<file path="config.mk">
export PLATFORM = ihp-sg13g2
export DESIGN_NAME = sumador_restador_serie_flat
export DESIGN_NICKNAME = d
export VERILOG_FILES = /design/src/rtl/sumador_restador_serie_pkg.sv /design/src/rtl/sumador_restador_serie_if.sv /design/src/rtl/sumador_restador_serie_digito.sv /design/src/rtl/sumador_restador_serie.sv /design/src/flat_wrapper.sv
export SDC_FILE = /design/constraint.sdc
export NUM_CORES = 1
export LEC_CHECK = 0
export BUFFER_PORTS_ARGS = -buffer_cell sg13g2_buf_2
export CORE_UTILIZATION = 55
export DETAILED_ROUTE_END_ITERATION = 10
export PLACE_DENSITY = 0.81
export SLEW_MARGIN = 40
export SYNTH_ARGS = -nofsm -noshare
export SYNTH_HDL_FRONTEND = slang
export SYNTH_SLANG_ARGS = --single-unit
export TNS_END_PERCENT = 10
</file>
<file path="constraint.sdc">
create_clock -name clk -period 3.1 [get_ports clk]
set_clock_uncertainty 0.15 [all_clocks]
set_input_delay 0.465 -clock clk [delete_from_list [all_inputs] [get_ports clk]]
set_output_delay 0.465 -clock clk [all_outputs]
set_load 0.05 [all_outputs]
</file>
<file path="src/rtl/sumador_restador_serie_pkg.sv">
// Shared definitions for the serial adder/subtractor: FSM state encoding and op codes.
package sumador_restador_serie_pkg;

    typedef enum logic [1:0] {
        S_IDLE = 2'd0,
        S_RUN  = 2'd1,
        S_DONE = 2'd2
    } state_t;

    localparam logic OP_SUMA  = 1'b0;
    localparam logic OP_RESTA = 1'b1;

endpackage

</file>
<file path="src/rtl/sumador_restador_serie_if.sv">
// Start/busy/done handshake, operands and result/flags of the serial adder/subtractor.
interface sumador_restador_serie_if #(parameter int WIDTH = 8);
    logic             start;
    logic             op;
    logic [WIDTH-1:0] a;
    logic [WIDTH-1:0] b;
    logic             busy;
    logic             done;
    logic [WIDTH-1:0] s;
    logic             cout;
    logic             ovf;
    logic             zero;

    modport master (output start, op, a, b,
                    input  busy, done, s, cout, ovf, zero);
    modport slave  (input  start, op, a, b,
                    output busy, done, s, cout, ovf, zero);
endinterface

</file>
<file path="src/rtl/sumador_restador_serie_digito.sv">
// Combinational DIGIT-bit ripple slice of full-adder cells; also exposes the carry into the top bit.
module sumador_restador_serie_digito #(
    parameter int DIGIT = 1
) (
    input  logic [DIGIT-1:0] a,
    input  logic [DIGIT-1:0] b,
    input  logic             cin,
    output logic [DIGIT-1:0] s,
    output logic             cout,
    output logic             c_msb
);
    logic [DIGIT:0] c;

    assign c[0] = cin;

    for (genvar i = 0; i < DIGIT; i++) begin : g_fa
        assign s[i]   = a[i] ^ b[i] ^ c[i];
        assign c[i+1] = (a[i] & b[i]) | (c[i] & (a[i] ^ b[i]));
    end

    assign cout  = c[DIGIT];
    assign c_msb = c[DIGIT-1];
endmodule

</file>
<file path="src/rtl/sumador_restador_serie.sv">
// Multi-cycle two's-complement adder/subtractor: DIGIT bits per clock, LSB first,
// with start/busy/done handshake and carry/overflow/zero flags.
module sumador_restador_serie
    import sumador_restador_serie_pkg::*;
#(
    parameter int WIDTH = 8,
    parameter int DIGIT = 1
) (
    input  logic                    clk,
    input  logic                    rst,
    sumador_restador_serie_if.slave bus
);
    localparam int N     = WIDTH / DIGIT;
    localparam int CNT_W = (N > 1) ? $clog2(N) : 1;

    if (WIDTH % DIGIT != 0) begin : g_bad_digit
        $error("WIDTH must be a multiple of DIGIT");
    end

    state_t               state;
    logic [WIDTH-1:0]     a_q;
    logic [WIDTH-1:0]     b_q;
    logic [WIDTH-1:0]     acc_q;
    logic                 carry_q;
    logic [CNT_W-1:0]     cnt_q;

    logic [DIGIT-1:0]       sl_s;
    logic                   sl_cout;
    logic                   sl_cmsb;
    logic [WIDTH+DIGIT-1:0] acc_cat;
    logic [WIDTH+DIGIT-1:0] acc_sh;
    logic [WIDTH-1:0]       acc_next;
    logic                   last;

    sumador_restador_serie_digito #(.DIGIT(DIGIT)) u_digito (
        .a     (a_q[DIGIT-1:0]),
        .b     (b_q[DIGIT-1:0]),
        .cin   (carry_q),
        .s     (sl_s),
        .cout  (sl_cout),
        .c_msb (sl_cmsb)
    );

    // New digit enters at the MSB end so the result is right-aligned after N shifts.
    assign acc_cat  = {sl_s, acc_q};
    assign acc_sh   = acc_cat >> DIGIT;
    assign acc_next = acc_sh[WIDTH-1:0];
    assign last     = (cnt_q == CNT_W'(N - 1));

    always_ff @(posedge clk or posedge rst) begin
        if (rst) begin
            state     <= S_IDLE;
            a_q       <= '0;
            b_q       <= '0;
            acc_q     <= '0;
            carry_q   <= 1'b0;
            cnt_q     <= '0;
            bus.busy  <= 1'b0;
            bus.done  <= 1'b0;
            bus.s     <= '0;
            bus.cout  <= 1'b0;
            bus.ovf   <= 1'b0;
            bus.zero  <= 1'b0;
        end else begin
            bus.done <= 1'b0;
            unique case (state)
                S_IDLE, S_DONE: begin
                    bus.busy <= 1'b0;
                    state    <= S_IDLE;
                    if (bus.start) begin
                        // Subtraction as a + ~b + 1: invert B and seed the carry.
                        a_q      <= bus.a;
                        b_q      <= (bus.op == OP_RESTA) ? ~bus.b : bus.b;
                        carry_q  <= (bus.op == OP_RESTA);
                        cnt_q    <= '0;
                        state    <= S_RUN;
                        bus.busy <= 1'b1;
                    end
                end
                S_RUN: begin
                    a_q     <= a_q >> DIGIT;
                    b_q     <= b_q >> DIGIT;
                    acc_q   <= acc_next;
                    carry_q <= sl_cout;
                    cnt_q   <= cnt_q + CNT_W'(1);
                    if (last) begin
                        state    <= S_DONE;
                        bus.busy <= 1'b0;
                        bus.done <= 1'b1;
                        bus.s    <= acc_next;
                        bus.cout <= sl_cout;
                        bus.ovf  <= sl_cmsb ^ sl_cout;
                        bus.zero <= (acc_next == '0);
                    end
                end
                default: begin
                    state    <= S_IDLE;
                    bus.busy <= 1'b0;
                end
            endcase
        end
    end
endmodule

</file>
<file path="src/flat_wrapper.sv">
// flat-port wrapper written by rule: the top's interface ports become plain ports
module sumador_restador_serie_flat import sumador_restador_serie_pkg::*;
#(
    parameter int WIDTH = 8,
    parameter int DIGIT = 1
)
  (clk, rst, bus_start, bus_op, bus_a, bus_b, bus_busy, bus_done, bus_s, bus_cout, bus_ovf, bus_zero);
  sumador_restador_serie_if #(.WIDTH(WIDTH)) bus_i ();
  input  logic clk;
  input  logic rst;
  input wire logic [$bits(bus_i.start)-1:0] bus_start;
  input wire logic [$bits(bus_i.op)-1:0] bus_op;
  input wire logic [$bits(bus_i.a)-1:0] bus_a;
  input wire logic [$bits(bus_i.b)-1:0] bus_b;
  output wire logic [$bits(bus_i.busy)-1:0] bus_busy;
  output wire logic [$bits(bus_i.done)-1:0] bus_done;
  output wire logic [$bits(bus_i.s)-1:0] bus_s;
  output wire logic [$bits(bus_i.cout)-1:0] bus_cout;
  output wire logic [$bits(bus_i.ovf)-1:0] bus_ovf;
  output wire logic [$bits(bus_i.zero)-1:0] bus_zero;
  assign bus_i.start = bus_start;
  assign bus_i.op = bus_op;
  assign bus_i.a = bus_a;
  assign bus_i.b = bus_b;
  assign bus_busy = bus_i.busy;
  assign bus_done = bus_i.done;
  assign bus_s = bus_i.s;
  assign bus_cout = bus_i.cout;
  assign bus_ovf = bus_i.ovf;
  assign bus_zero = bus_i.zero;
  sumador_restador_serie #(.WIDTH(WIDTH), .DIGIT(DIGIT)) u_core (.clk(clk), .rst(rst), .bus(bus_i));
endmodule
</file>
# Word level (Yosys, flattened, before mapping)
# Cells that the tools add are included.
[totals]
word_cells = 48
ff_bits = 43
output_inout_bits = 13
input_bits = 20
[classes]
n_bitwise = 7
eq_ne = 5
reduce_logical = 6
addsub = 1
n_mux = 17
[op_table]
columns = ["operator", "n"]
rows = [
  ["one-hot mux 8 bit (2 select lines)", 2],
  ["2-to-1 mux 8 bit", 3],
  ["logical NOT 8 bit", 1],
  ["NOT 8 bit", 1],
  ["2-to-1 mux 1 bit", 6],
  ["one-hot mux 3 bit (2 select lines)", 1],
  ["one-hot mux 1 bit (2 select lines)", 2],
  ["one-hot mux 2 bit (2 select lines)", 1],
  ["AND reduction 2 bit", 2],
  ["adder 3 x 1 -> 3 bit (second input constant)", 1],
  ["== test 3 bit (second input constant)", 1],
  ["2-to-1 mux 3 bit", 1],
  ["bitwise XOR 1 bit", 3],
  ["AND 1 bit", 2],
  ["== test 2 x 1 -> 1 bit (second input constant)", 1],
  ["== test 2 bit (second input constant)", 1],
  ["logical NOT 2 bit", 1],
  ["2-to-1 mux 2 bit", 1],
  ["!= test 2 x 1 -> 1 bit (second input constant)", 1],
  ["!= test 2 bit (second input constant)", 1],
  ["nonzero test 2 bit", 1],
  ["OR reduction 2 bit", 1],
  ["bitwise OR 1 bit", 1],
]

# Longest topological paths before layout
# Gate-level depths: netlist of run 1.
[depth]
depth_word = 4
ltp_mapped = 4
ltp_nobuf = 3

# Modules after synthesis
# Synthesis of run 1 repeated with hierarchy kept, for this count alone.
[hier_totals]
hier_cells = 155
area_unflattened_um2 = 3298.0
[modules_own_cells]
columns = ["mod", "cells_per_inst", "area_each_um2", "n_inst"]
rows = [
  ["sumador_restador_serie", 149, 3238.1, 1],
  ["sumador_restador_serie_digito", 6, 59.9, 1],
]

# Least setup slack after synthesis of run 1
# Ideal clock, no wire load.
[synth_timing]
kind = "input port to flip-flop"
startpoint = "in bus_start"
endpoint = "reg u_core.a_q[4]"
required_ns = 2.823
t_arrival_ns = 0.877
cell_stages = 4
setup_slack_ns = 1.946
setup_ns = 0.127
n_path_buf = 1
cell_sequence = "nor2b_2 buf_2 a22oi_1 o21ai_1"
[synth_via]
elab_chain_cells = 2
[synth_lines]
columns = ["item", "line", "source"]
rows = [
  ["start, declared", "flat_wrapper.sv:11", "input wire logic [$bits(bus_i.start)-1:0] bus_start;"],
  ["!= test 2 bit (no line)", "--", ""],
  ["AND reduction 2 bit (no line)", "--", ""],
  ["end signal, assigned", "sumador_restador_serie.sv:72", "a_q <= bus.a;"],
  ["end signal, assigned", "sumador_restador_serie.sv:81", "a_q <= a_q >> DIGIT;"],
  ["end, declared", "sumador_restador_serie.sv:21", "logic [WIDTH-1:0] a_q;"],
]
# Every way passes these cells.
# A chain may end at the register's enable or synchronous reset.

==> impl_metrics.ini, run 1 <==
[final_layout]
design_area_um2 = 3788
diodes = 0
fin_cells = 213
fillCellCount = 299
drive_gt1_frac = 0.2254
area_growth_pct = 14.22
layout.nets = 228

[synthesis]
synth_top_cell_by_area = dfrbpq_1
yosys.cell_types.count = 27
ys_top_cells_by_count = dfrbpq_1 (41), o21ai_1 (22), mux2_1 (18)
synth_seq_area_share = 0.6057
ys_seq_elements = 41
avgSynthCellArea_um2 = 20.99
netlist_instances = 158
ys.warnings.count = 1
synth_top_area_frac = 0.6057
yosysMostFrequentCell = dfrbpq_1
synth_nets = 178
synth_area_leaders = dfrbpq_1 (61%), mux2_1 (9.8%), o21ai_1 (6.0%), a22oi_1 (4.6%), xor2_1 (3.1%)
ys_dominant_reg_cell = dfrbpq_1
synth_area_um2 = 3317

[placed_design]
place_congestion = 0.5063
io_buffers = 32
dpl-instance-area_um2 = 3620
dp.cells = 197
hpwl_mm = 4.140

[sta]
drv_slew = 0
max-slew-margin-rel = 0.9057
finalCritPeriodShare = 0.4426
tightest_slew_ns = 0.2365
rsz0062_at_grt = no
hold_violations = 0
fin_crit_ns = 1.372
setup_tns_ns = 0
setup-violations-final = 0
max_freq_ghz = 0.7289
drv_fanout = 0
hold_ws_ns = 0.1524

[clocking]
cts_hold_buf = 0
cts_tree = done
cts_root_buf = buf_4
postCtsSetupBuffers = 0
numCtsBuffers = 9
clk_pin_slew_worst_paths_ns = 0.04
htreeDepth = 3
clkLatencyLatePin_ns = 0.22
clock-sinks = 41
cts_resized = 0
cts_buffer_depth = 2

[floorplan]
nWellTaps = 0
die_w_um = 112.7
coreArea_um2 = 5842
rows = 20
start_util = 0.5677
die_y_um = 112.7
die_area_um2 = 12690
ioPinCount = 33

[drt]
vias = 1304
drtIter0Drc = 80
detail_route.wl_per_cell_um = 25.08
wirelength_mm = 5.342
antenna_left = 0
dr.pass1.iters = 4
avgViaCountPerCell = 6.122
drc_errors = 0

[setup_path]
cp-start-kind = register
critical_path.max_fanout = 8
criticalPathCategory = reg2reg
r2r_setup_slack_ns = 1.73
endpoint_kind = register
critPathArrivalTime_ns = 1.31
crit_required_ns = 3.04

[power_and_ir_drop]
ir_worst_vdd_v = 0.006133
p_leak_nw = 148.3
powerDensity_nw_per_um2 = 519.6

[global_routing]
grt_max_degree = 9
grt_usage = 0.06437
grt_pass1_vias = 1399
overflow = 0
antenna_found_initial = 0
grt_pass1_wl_mm = 8.841

[run]
maxCapViolations = 0

[status]
status = finished, final reports clean

[min_path]
hold_path.class = reg2reg
layout make-up:
cell class | count | area (um^2) | area share
repair buffers | 46 | 391.9 | 0.1034
clock inverters | 7 | 38.10 | 0.01006
clock buffers | 9 | 130.6 | 0.03448
inverters | 17 | 92.53 | 0.02443
flip-flops and latches | 41 | 2009 | 0.5302
multi-input cells | 93 | 1127 | 0.2974
sequential cells by signal (all words and copies together), names as in the netlist, 3 cells and up:
register / flops
u_core.b_q: 8
u_core.bus.s: 8
u_core.a_q: 8
u_core.acc_q: 7
u_core.cnt_q: 3
worst max-delay path, cell delays in order (launching register included):
cell and delay [ns]:
dfrbpq_1 0.24, nor2b_2 0.25, buf_1 0.21, buf_1 0.20, a22oi_1 0.13, o21ai_1 0.06
path summary, 6_finish.rpt:
kind                            startpoint         endpoint  depth (start not counted)
setup / recovery           u_core.bus.busy    u_core.b_q[0]                          5
hold / removal             u_core.bus.zero  u_core.bus.zero                          2
setup reg to reg           u_core.bus.busy    u_core.b_q[0]                          5
hold reg to reg            u_core.bus.zero  u_core.bus.zero                          2
max in group asynchronous              rst    u_core.b_q[6]                          4
min in group asynchronous              rst  u_core.bus.zero                          2
metal layers:
metal / global-route usage / vias up / wire, um
Metal1: - / 687 / -
Metal2: 0.1684 / 601 / 2937
Metal3: 0.09766 / 16 / 2355
Metal4: 0 / 0 / 49
Metal5: 0 / - / 0
cells in the final DEF, fill, tap and decap left out, types with 6 or more instances in the layout:
cell      Yosys  final
buf_4         2      9
buf_1         0     14
buf_2         4     32
o21ai_1      22     22
a22oi_1      14     14
dfrbpq_1     41     41
xor2_1        7      7
nand3_1       6      6
mux2_1       18     18
inv_1        17     24
power breakdown:
part | switching, mW | internal (mW) | total [mW]
clock | 0.119 | 0.113 | 0.232
sequential | 0.110 | 1.05 | 1.16
combinational | 0.335 | 0.245 | 0.581
cell families (layout without fill, tap and decap cells):
| kind of cell | count (synthesis) | count (layout) | synth area share |
|---|---|---|---|
| flops | 41 | 41 | 0.6057 |
| compound gates | 38 | 38 | 0.1125 |
| simple gates | 26 | 26 | 0.07879 |
| buf+inv | 24 | 79 | 0.05471 |
| mux | 19 | 19 | 0.1045 |
| xor+xnor | 10 | 10 | 0.04377 |
stage by stage:
| stage | util | setup WS [ns] | power (mW) |
|---|---|---|---|
| after global routing | 0.6484 | 1.645 | 2.074 |
| after global placement | 0.6196 | 1.682 | 1.716 |
| after CTS | 0.6484 | 1.736 | 1.981 |
| final | 0.6484 | 1.728 | 1.968 |
| after detailed placement | 0.6196 | 1.637 | 1.748 |
| after floorplan | - | 1.563 | 1.595 |
Power figures use the tool's default switching activity.
==> inputs of run 2 (changes only) <==
ABC_AREA = 1   (was not set)
clock period = 1.3 ns   (was 3.1 ns; I/O delays follow)
==> impl_metrics.ini, run 2 <==
[status]
status = finished, final reports clean

[sta]
fin_crit_ns = 1.143
worst_slack_ns = 0.1566
max-slew-margin-rel = 0.9168
tightest_slew_ns = 0.2087
setup-violations-final = 0
setup_tns_ns = 0
finalCritPeriodShare = 0.8795
drv_fanout = 0
hold_violations = 0
rsz0062_at_grt = no
max_freq_ghz = 0.8746
drv_slew = 0

[synthesis]
synth_top_area_frac = 0.6171
synth_seq_area_share = 0.6171
synth_comb_area_leader = compound AO/OA/AOI/OAI gates
ys.warnings.count = 1
yosysMostFrequentCell = nand2_1
synth_top_cell_by_area = dfrbpq_1
synth_compound_area_frac = 0.1554
post_synth_xor_area_fraction = 0.01338
netlist_instances = 196
synth-simple-area-share = 0.1488
ys_seq_elements = 41
synth_area_um2 = 3255
ys_top_cells_by_count = nand2_1 (47), dfrbpq_1 (41), o21ai_1 (35)
ys_dominant_reg_cell = dfrbpq_1
yosys.cell_types.count = 15
avgSynthCellArea_um2 = 16.61
synth_area_leaders = dfrbpq_1 (62%), nand2_1 (10%), o21ai_1 (9.8%), inv_1 (4.2%), a22oi_1 (3.0%)
synth_mux_area_frac = 0
synth_nets = 216

[global_routing]
grt_pass1_vias = 1457
antenna_found_initial = 0
grt_pass1_wl_mm = 8.308
grt_usage = 0.06040
grt_max_degree = 9
overflow = 0

[clocking]
htreeDepth = 3
clkLatencyLatePin_ns = 0.22
cts_buffer_depth = 2
cts_root_buf = buf_4
cts_resized = 0
numCtsBuffers = 9
clock-sinks = 41
cts_tree = done
clk_pin_slew_worst_paths_ns = 0.04

[final_layout]
layout_commonest_cell = nand2_1
reg_top3 = u_core.a_q (8), u_core.b_q (8), u_core.bus.s (8)
fillCellCount = 274
area_growth_pct = 18.95
layout.nets = 277
drive_gt1_frac = 0.1832
diodes = 0
final_cell_mix = nand2_1 (47), dfrbpq_1 (41), o21ai_1 (35), buf_2 (35), inv_1 (32)

[drt]
metal2_length_mm = 2.749
vias = 1445
drtIter0Drc = 66
wirelength_mm = 5.164
drc_errors = 0
dr.pass1.iters = 4
wl_metal4_um = 55
route.metal3.wl_mm = 2.357
avgViaCountPerCell = 5.515
detail_route.wl_per_cell_um = 19.71
antenna_left = 0

[floorplan]
die_y_um = 111.9
coreArea_um2 = 5481
die_area_um2 = 12530
ioPinCount = 33
nWellTaps = 0
die_w_um = 111.9
start_util = 0.5938
rows = 19

[power_and_ir_drop]
powerDensity_nw_per_um2 = 1178
ir_worst_vdd_v = 0.01663
p_leak_nw = 120.0

[setup_path]
path_cells = inv_1, nor2_2, nand3_1, buf_4, buf_2, o21ai_1
cp-start-kind = register
critPathSlowestCell = dfrbpq_1
critPathArrivalTime_ns = 1.09
crit_required_ns = 1.25
slowest_delay_ns = 0.19
critical_path.max_fanout = 8
ff2ff_path_depth = 6
endpoint_kind = register
criticalPathCategory = reg2reg

[run]
maxCapViolations = 0

[min_path]
hold_path.class = in2reg
whs_path_depth = 3

[placed_design]
io_buffers = 32
place_congestion = 0.4929
hpwl_mm = 3.962
pre_cts_ws_ns = 0.1113
## run 2: critical path: cells and delay by family (launching register included)
kind	cells	cell delay [ns]
simple gates	2	0.31
buf+inv	3	0.29
flops	1	0.19
compound gates	1	0.08
## run 2: worst paths after layout
path	from	to	slack, ns
setup / recovery	u_core.bus.busy	u_core.bus.s[3]	0.16
max in group asynchronous	rst	u_core.bus.busy	0.60
min in group asynchronous	rst	u_core.b_q[3]	0.08
hold / removal	bus_a[4]	u_core.a_q[4]	0.02
setup reg to reg	u_core.bus.busy	u_core.bus.s[3]	0.16
hold reg to reg	u_core.bus.ovf	u_core.bus.ovf	0.14
## run 2: routing by layer
metal | vias to the layer above | part of all wire | track usage
Metal5 | - | 0.00039 | 0
Metal2 | 625 | 0.53 | 0.1495
Metal1 | 799 | - | -
Metal3 | 19 | 0.46 | 0.09826
Metal4 | 2 | 0.011 | 0
## run 2: per-stage QoR
stage / hold slack [ns] / utilization / total power, mW / cell area [um^2] / instances
global route: 0.002877 / 0.7064 / 4.825 / 3872 / 262
finish: 0.02017 / 0.7064 / 4.559 / 3872 / 262
detailed placement: 0.1264 / 0.6687 / 4.025 / 3665 / 243
global placement: 0.1281 / 0.6687 / 3.969 / 3665 / 243
floorplan: 0.1176 / - / 3.627 / 3255 / 196
CTS: 0.01270 / 0.7024 / 4.577 / 3850 / 260
## run 2: area by class of cell
class	instances	area, um^2	area share
clock inverters	7	38.10	0.009841
flip-flops and latches	41	2009	0.5187
clock buffers	9	130.6	0.03374
repair buffers	58	517.1	0.1336
multi-input cells	121	1034	0.2671
inverters	26	143.3	0.03702
## run 2: kinds of logic (layout without fill, tap and decap cells)
family	count (synthesis)	after routing
simple gates	64	64
xor+xnor	3	3
buf+inv	34	100
flops	41	41
compound gates	54	54
## run 2: power breakdown
group	internal [mW]	total, mW	switching, mW
registers	2.48	2.68	0.198
clock network	0.270	0.552	0.282
logic	0.447	1.33	0.879
total	3.20	4.56	1.36
## run 2: what timing repair did
action	in CTS	in global routing
hold buffers	1	0
setup buffers	0	2
endpoints found under the hold margin	1	0
setup endpoints to repair	0	3
==> inputs of run 3 (changes only) <==
CTS_BUF_LIST = sg13g2_buf_16   (was not set)
==> impl_metrics.ini, run 3 (same netlist as run 2, synthesis figures left out) <==
[drt]
detail_route.wl_per_cell_um = 20.27
drtIter0Drc = 84
wl_metal4_um = 124
route.metal3.wl_mm = 2.354
metal2_length_mm = 2.793
drc_errors = 0
antenna_left = 0
dr.pass1.iters = 4
wirelength_mm = 5.271
vias = 1453
avgViaCountPerCell = 5.588

[placed_design]
dp.cells = 243
hpwl_mm = 3.962
io_buffers = 32
place_congestion = 0.4929

[setup_path]
path_cells = inv_1, nor2_2, nor2_1, buf_1, nand2_1, o21ai_1
critPathSlowestCell = buf_1
slowest_delay_ns = 0.22
crit_family = simple AND/OR/NAND/NOR gates
criticalPathCategory = reg2reg
cp_num_buf_inv = 2
cp-start-kind = register
crit_required_ns = 1.18
critPathArrivalTime_ns = 1.01
critical_path.max_fanout = 8
endpoint_kind = register

[clocking]
cts_buffer_depth = 2
clk_pin_slew_worst_paths_ns = 0.02
clock-sinks = 41
cts_root_buf = buf_16
clkLatencyLatePin_ns = 0.16
cts_tree = done
htreeDepth = 3
cts_resized = 0
numCtsBuffers = 9

[global_routing]
grt_usage = 0.06247
antenna_found_initial = 0
grt_pass1_vias = 1458
overflow = 0
grt_pass1_wl_mm = 8.560
grt_max_degree = 9

[sta]
max-slew-margin-rel = 0.9129
tightest_slew_ns = 0.2184
hold_ws_ns = 0.05773
fin_crit_ns = 1.129
drv_slew = 0
max_freq_ghz = 0.8859
setup-violations-final = 0
rsz0062_at_grt = no
setup_tns_ns = 0
hold_violations = 0
finalCritPeriodShare = 0.8683
drv_fanout = 0

[final_layout]
layout.nets = 275
fin_cells = 260
final_cell_mix = nand2_1 (47), dfrbpq_1 (41), o21ai_1 (35), buf_2 (35), inv_1 (32)
diodes = 0
layout_commonest_cell = nand2_1
drive_gt1_frac = 0.1846
area_growth_pct = 26.76
reg_top3 = u_core.a_q (8), u_core.b_q (8), u_core.bus.s (8)

[floorplan]
die_y_um = 111.9
die_area_um2 = 12530
die_w_um = 111.9
ioPinCount = 33
coreArea_um2 = 5481
nWellTaps = 0
start_util = 0.5938
rows = 19

[min_path]
hold_path.class = in2reg

[power_and_ir_drop]
powerDensity_nw_per_um2 = 1321
ir_worst_vdd_v = 0.01013
p_leak_nw = 115.9

[status]
status = finished, final reports clean

[run]
maxCapViolations = 0
[run 3: changes by cell type in the layout (fill, tap and decap cells not counted), sizes merged]
cell | previous run | this run
buf | 66 | 65
dlygate4sd3 | 1 | 0
[run 3: path summary, 6_finish.rpt]
check                                      from              end  slack [ns]  cells past startpoint
max in group asynchronous                   rst  u_core.bus.busy        0.54                      4
min in group asynchronous                   rst    u_core.b_q[3]        0.14                      2
worst min-delay path                   bus_a[7]    u_core.a_q[7]        0.06                      3
worst max register to register  u_core.bus.busy    u_core.b_q[7]        0.17                      6
worst min register to register  u_core.bus.s[6]  u_core.bus.s[6]        0.14                      2
worst max-delay path            u_core.bus.busy    u_core.b_q[7]        0.17                      6
[run 3: worst min-delay path: cells and delay by family]
family | cells | cell delay [ns]
buffers and inverters | 2 | 0.09
AO/OA/AOI/OAI | 1 | 0.05
[run 3: timing repair]
item / in CTS / in global routing
setup endpoints to repair: 0 / 5
hold buffers: 0 / 0
setup buffers: 0 / 1
[run 3: per-stage QoR]
stage               cell area (um^2)    util  worst slack (ns)  power [mW]
finish                          4126  0.7527            0.1712       5.452
CTS                             4111  0.7501            0.1043       5.480
floorplan                       3255       -           0.03285       3.627
global route                    4126  0.7527           0.05335       5.724
global placement                3665  0.6687            0.1667       3.969
detailed placement              3665  0.6687            0.1113       4.025
[run 3: layout make-up]
| class | count | area [um^2] |
|---|---|---|
| Multi-Input combinational cell | 121 | 1034 |
| Clock buffer | 9 | 408.2 |
| Timing Repair Buffer | 56 | 493.5 |
| Inverter | 26 | 143.3 |
| Fill cell | 240 | 1355 |
| Clock inverter | 7 | 38.10 |
| Sequential cell | 41 | 2009 |
[run 3: per-layer routing]
layer | track usage | up-vias | part of all wire
Metal1 | - | 801 | -
Metal5 | 0 | - | 0
Metal2 | 0.1568 | 632 | 0.53
Metal4 | 0 | 0 | 0.024
Metal3 | 0.1000 | 20 | 0.45
[run 3: report_power, final]
| group | switching (mW) | total [mW] | internal [mW] |
|---|---|---|---|
| logic | 0.892 | 1.34 | 0.444 |
| registers | 0.200 | 2.69 | 2.49 |
| clock network | 0.402 | 1.42 | 1.02 |
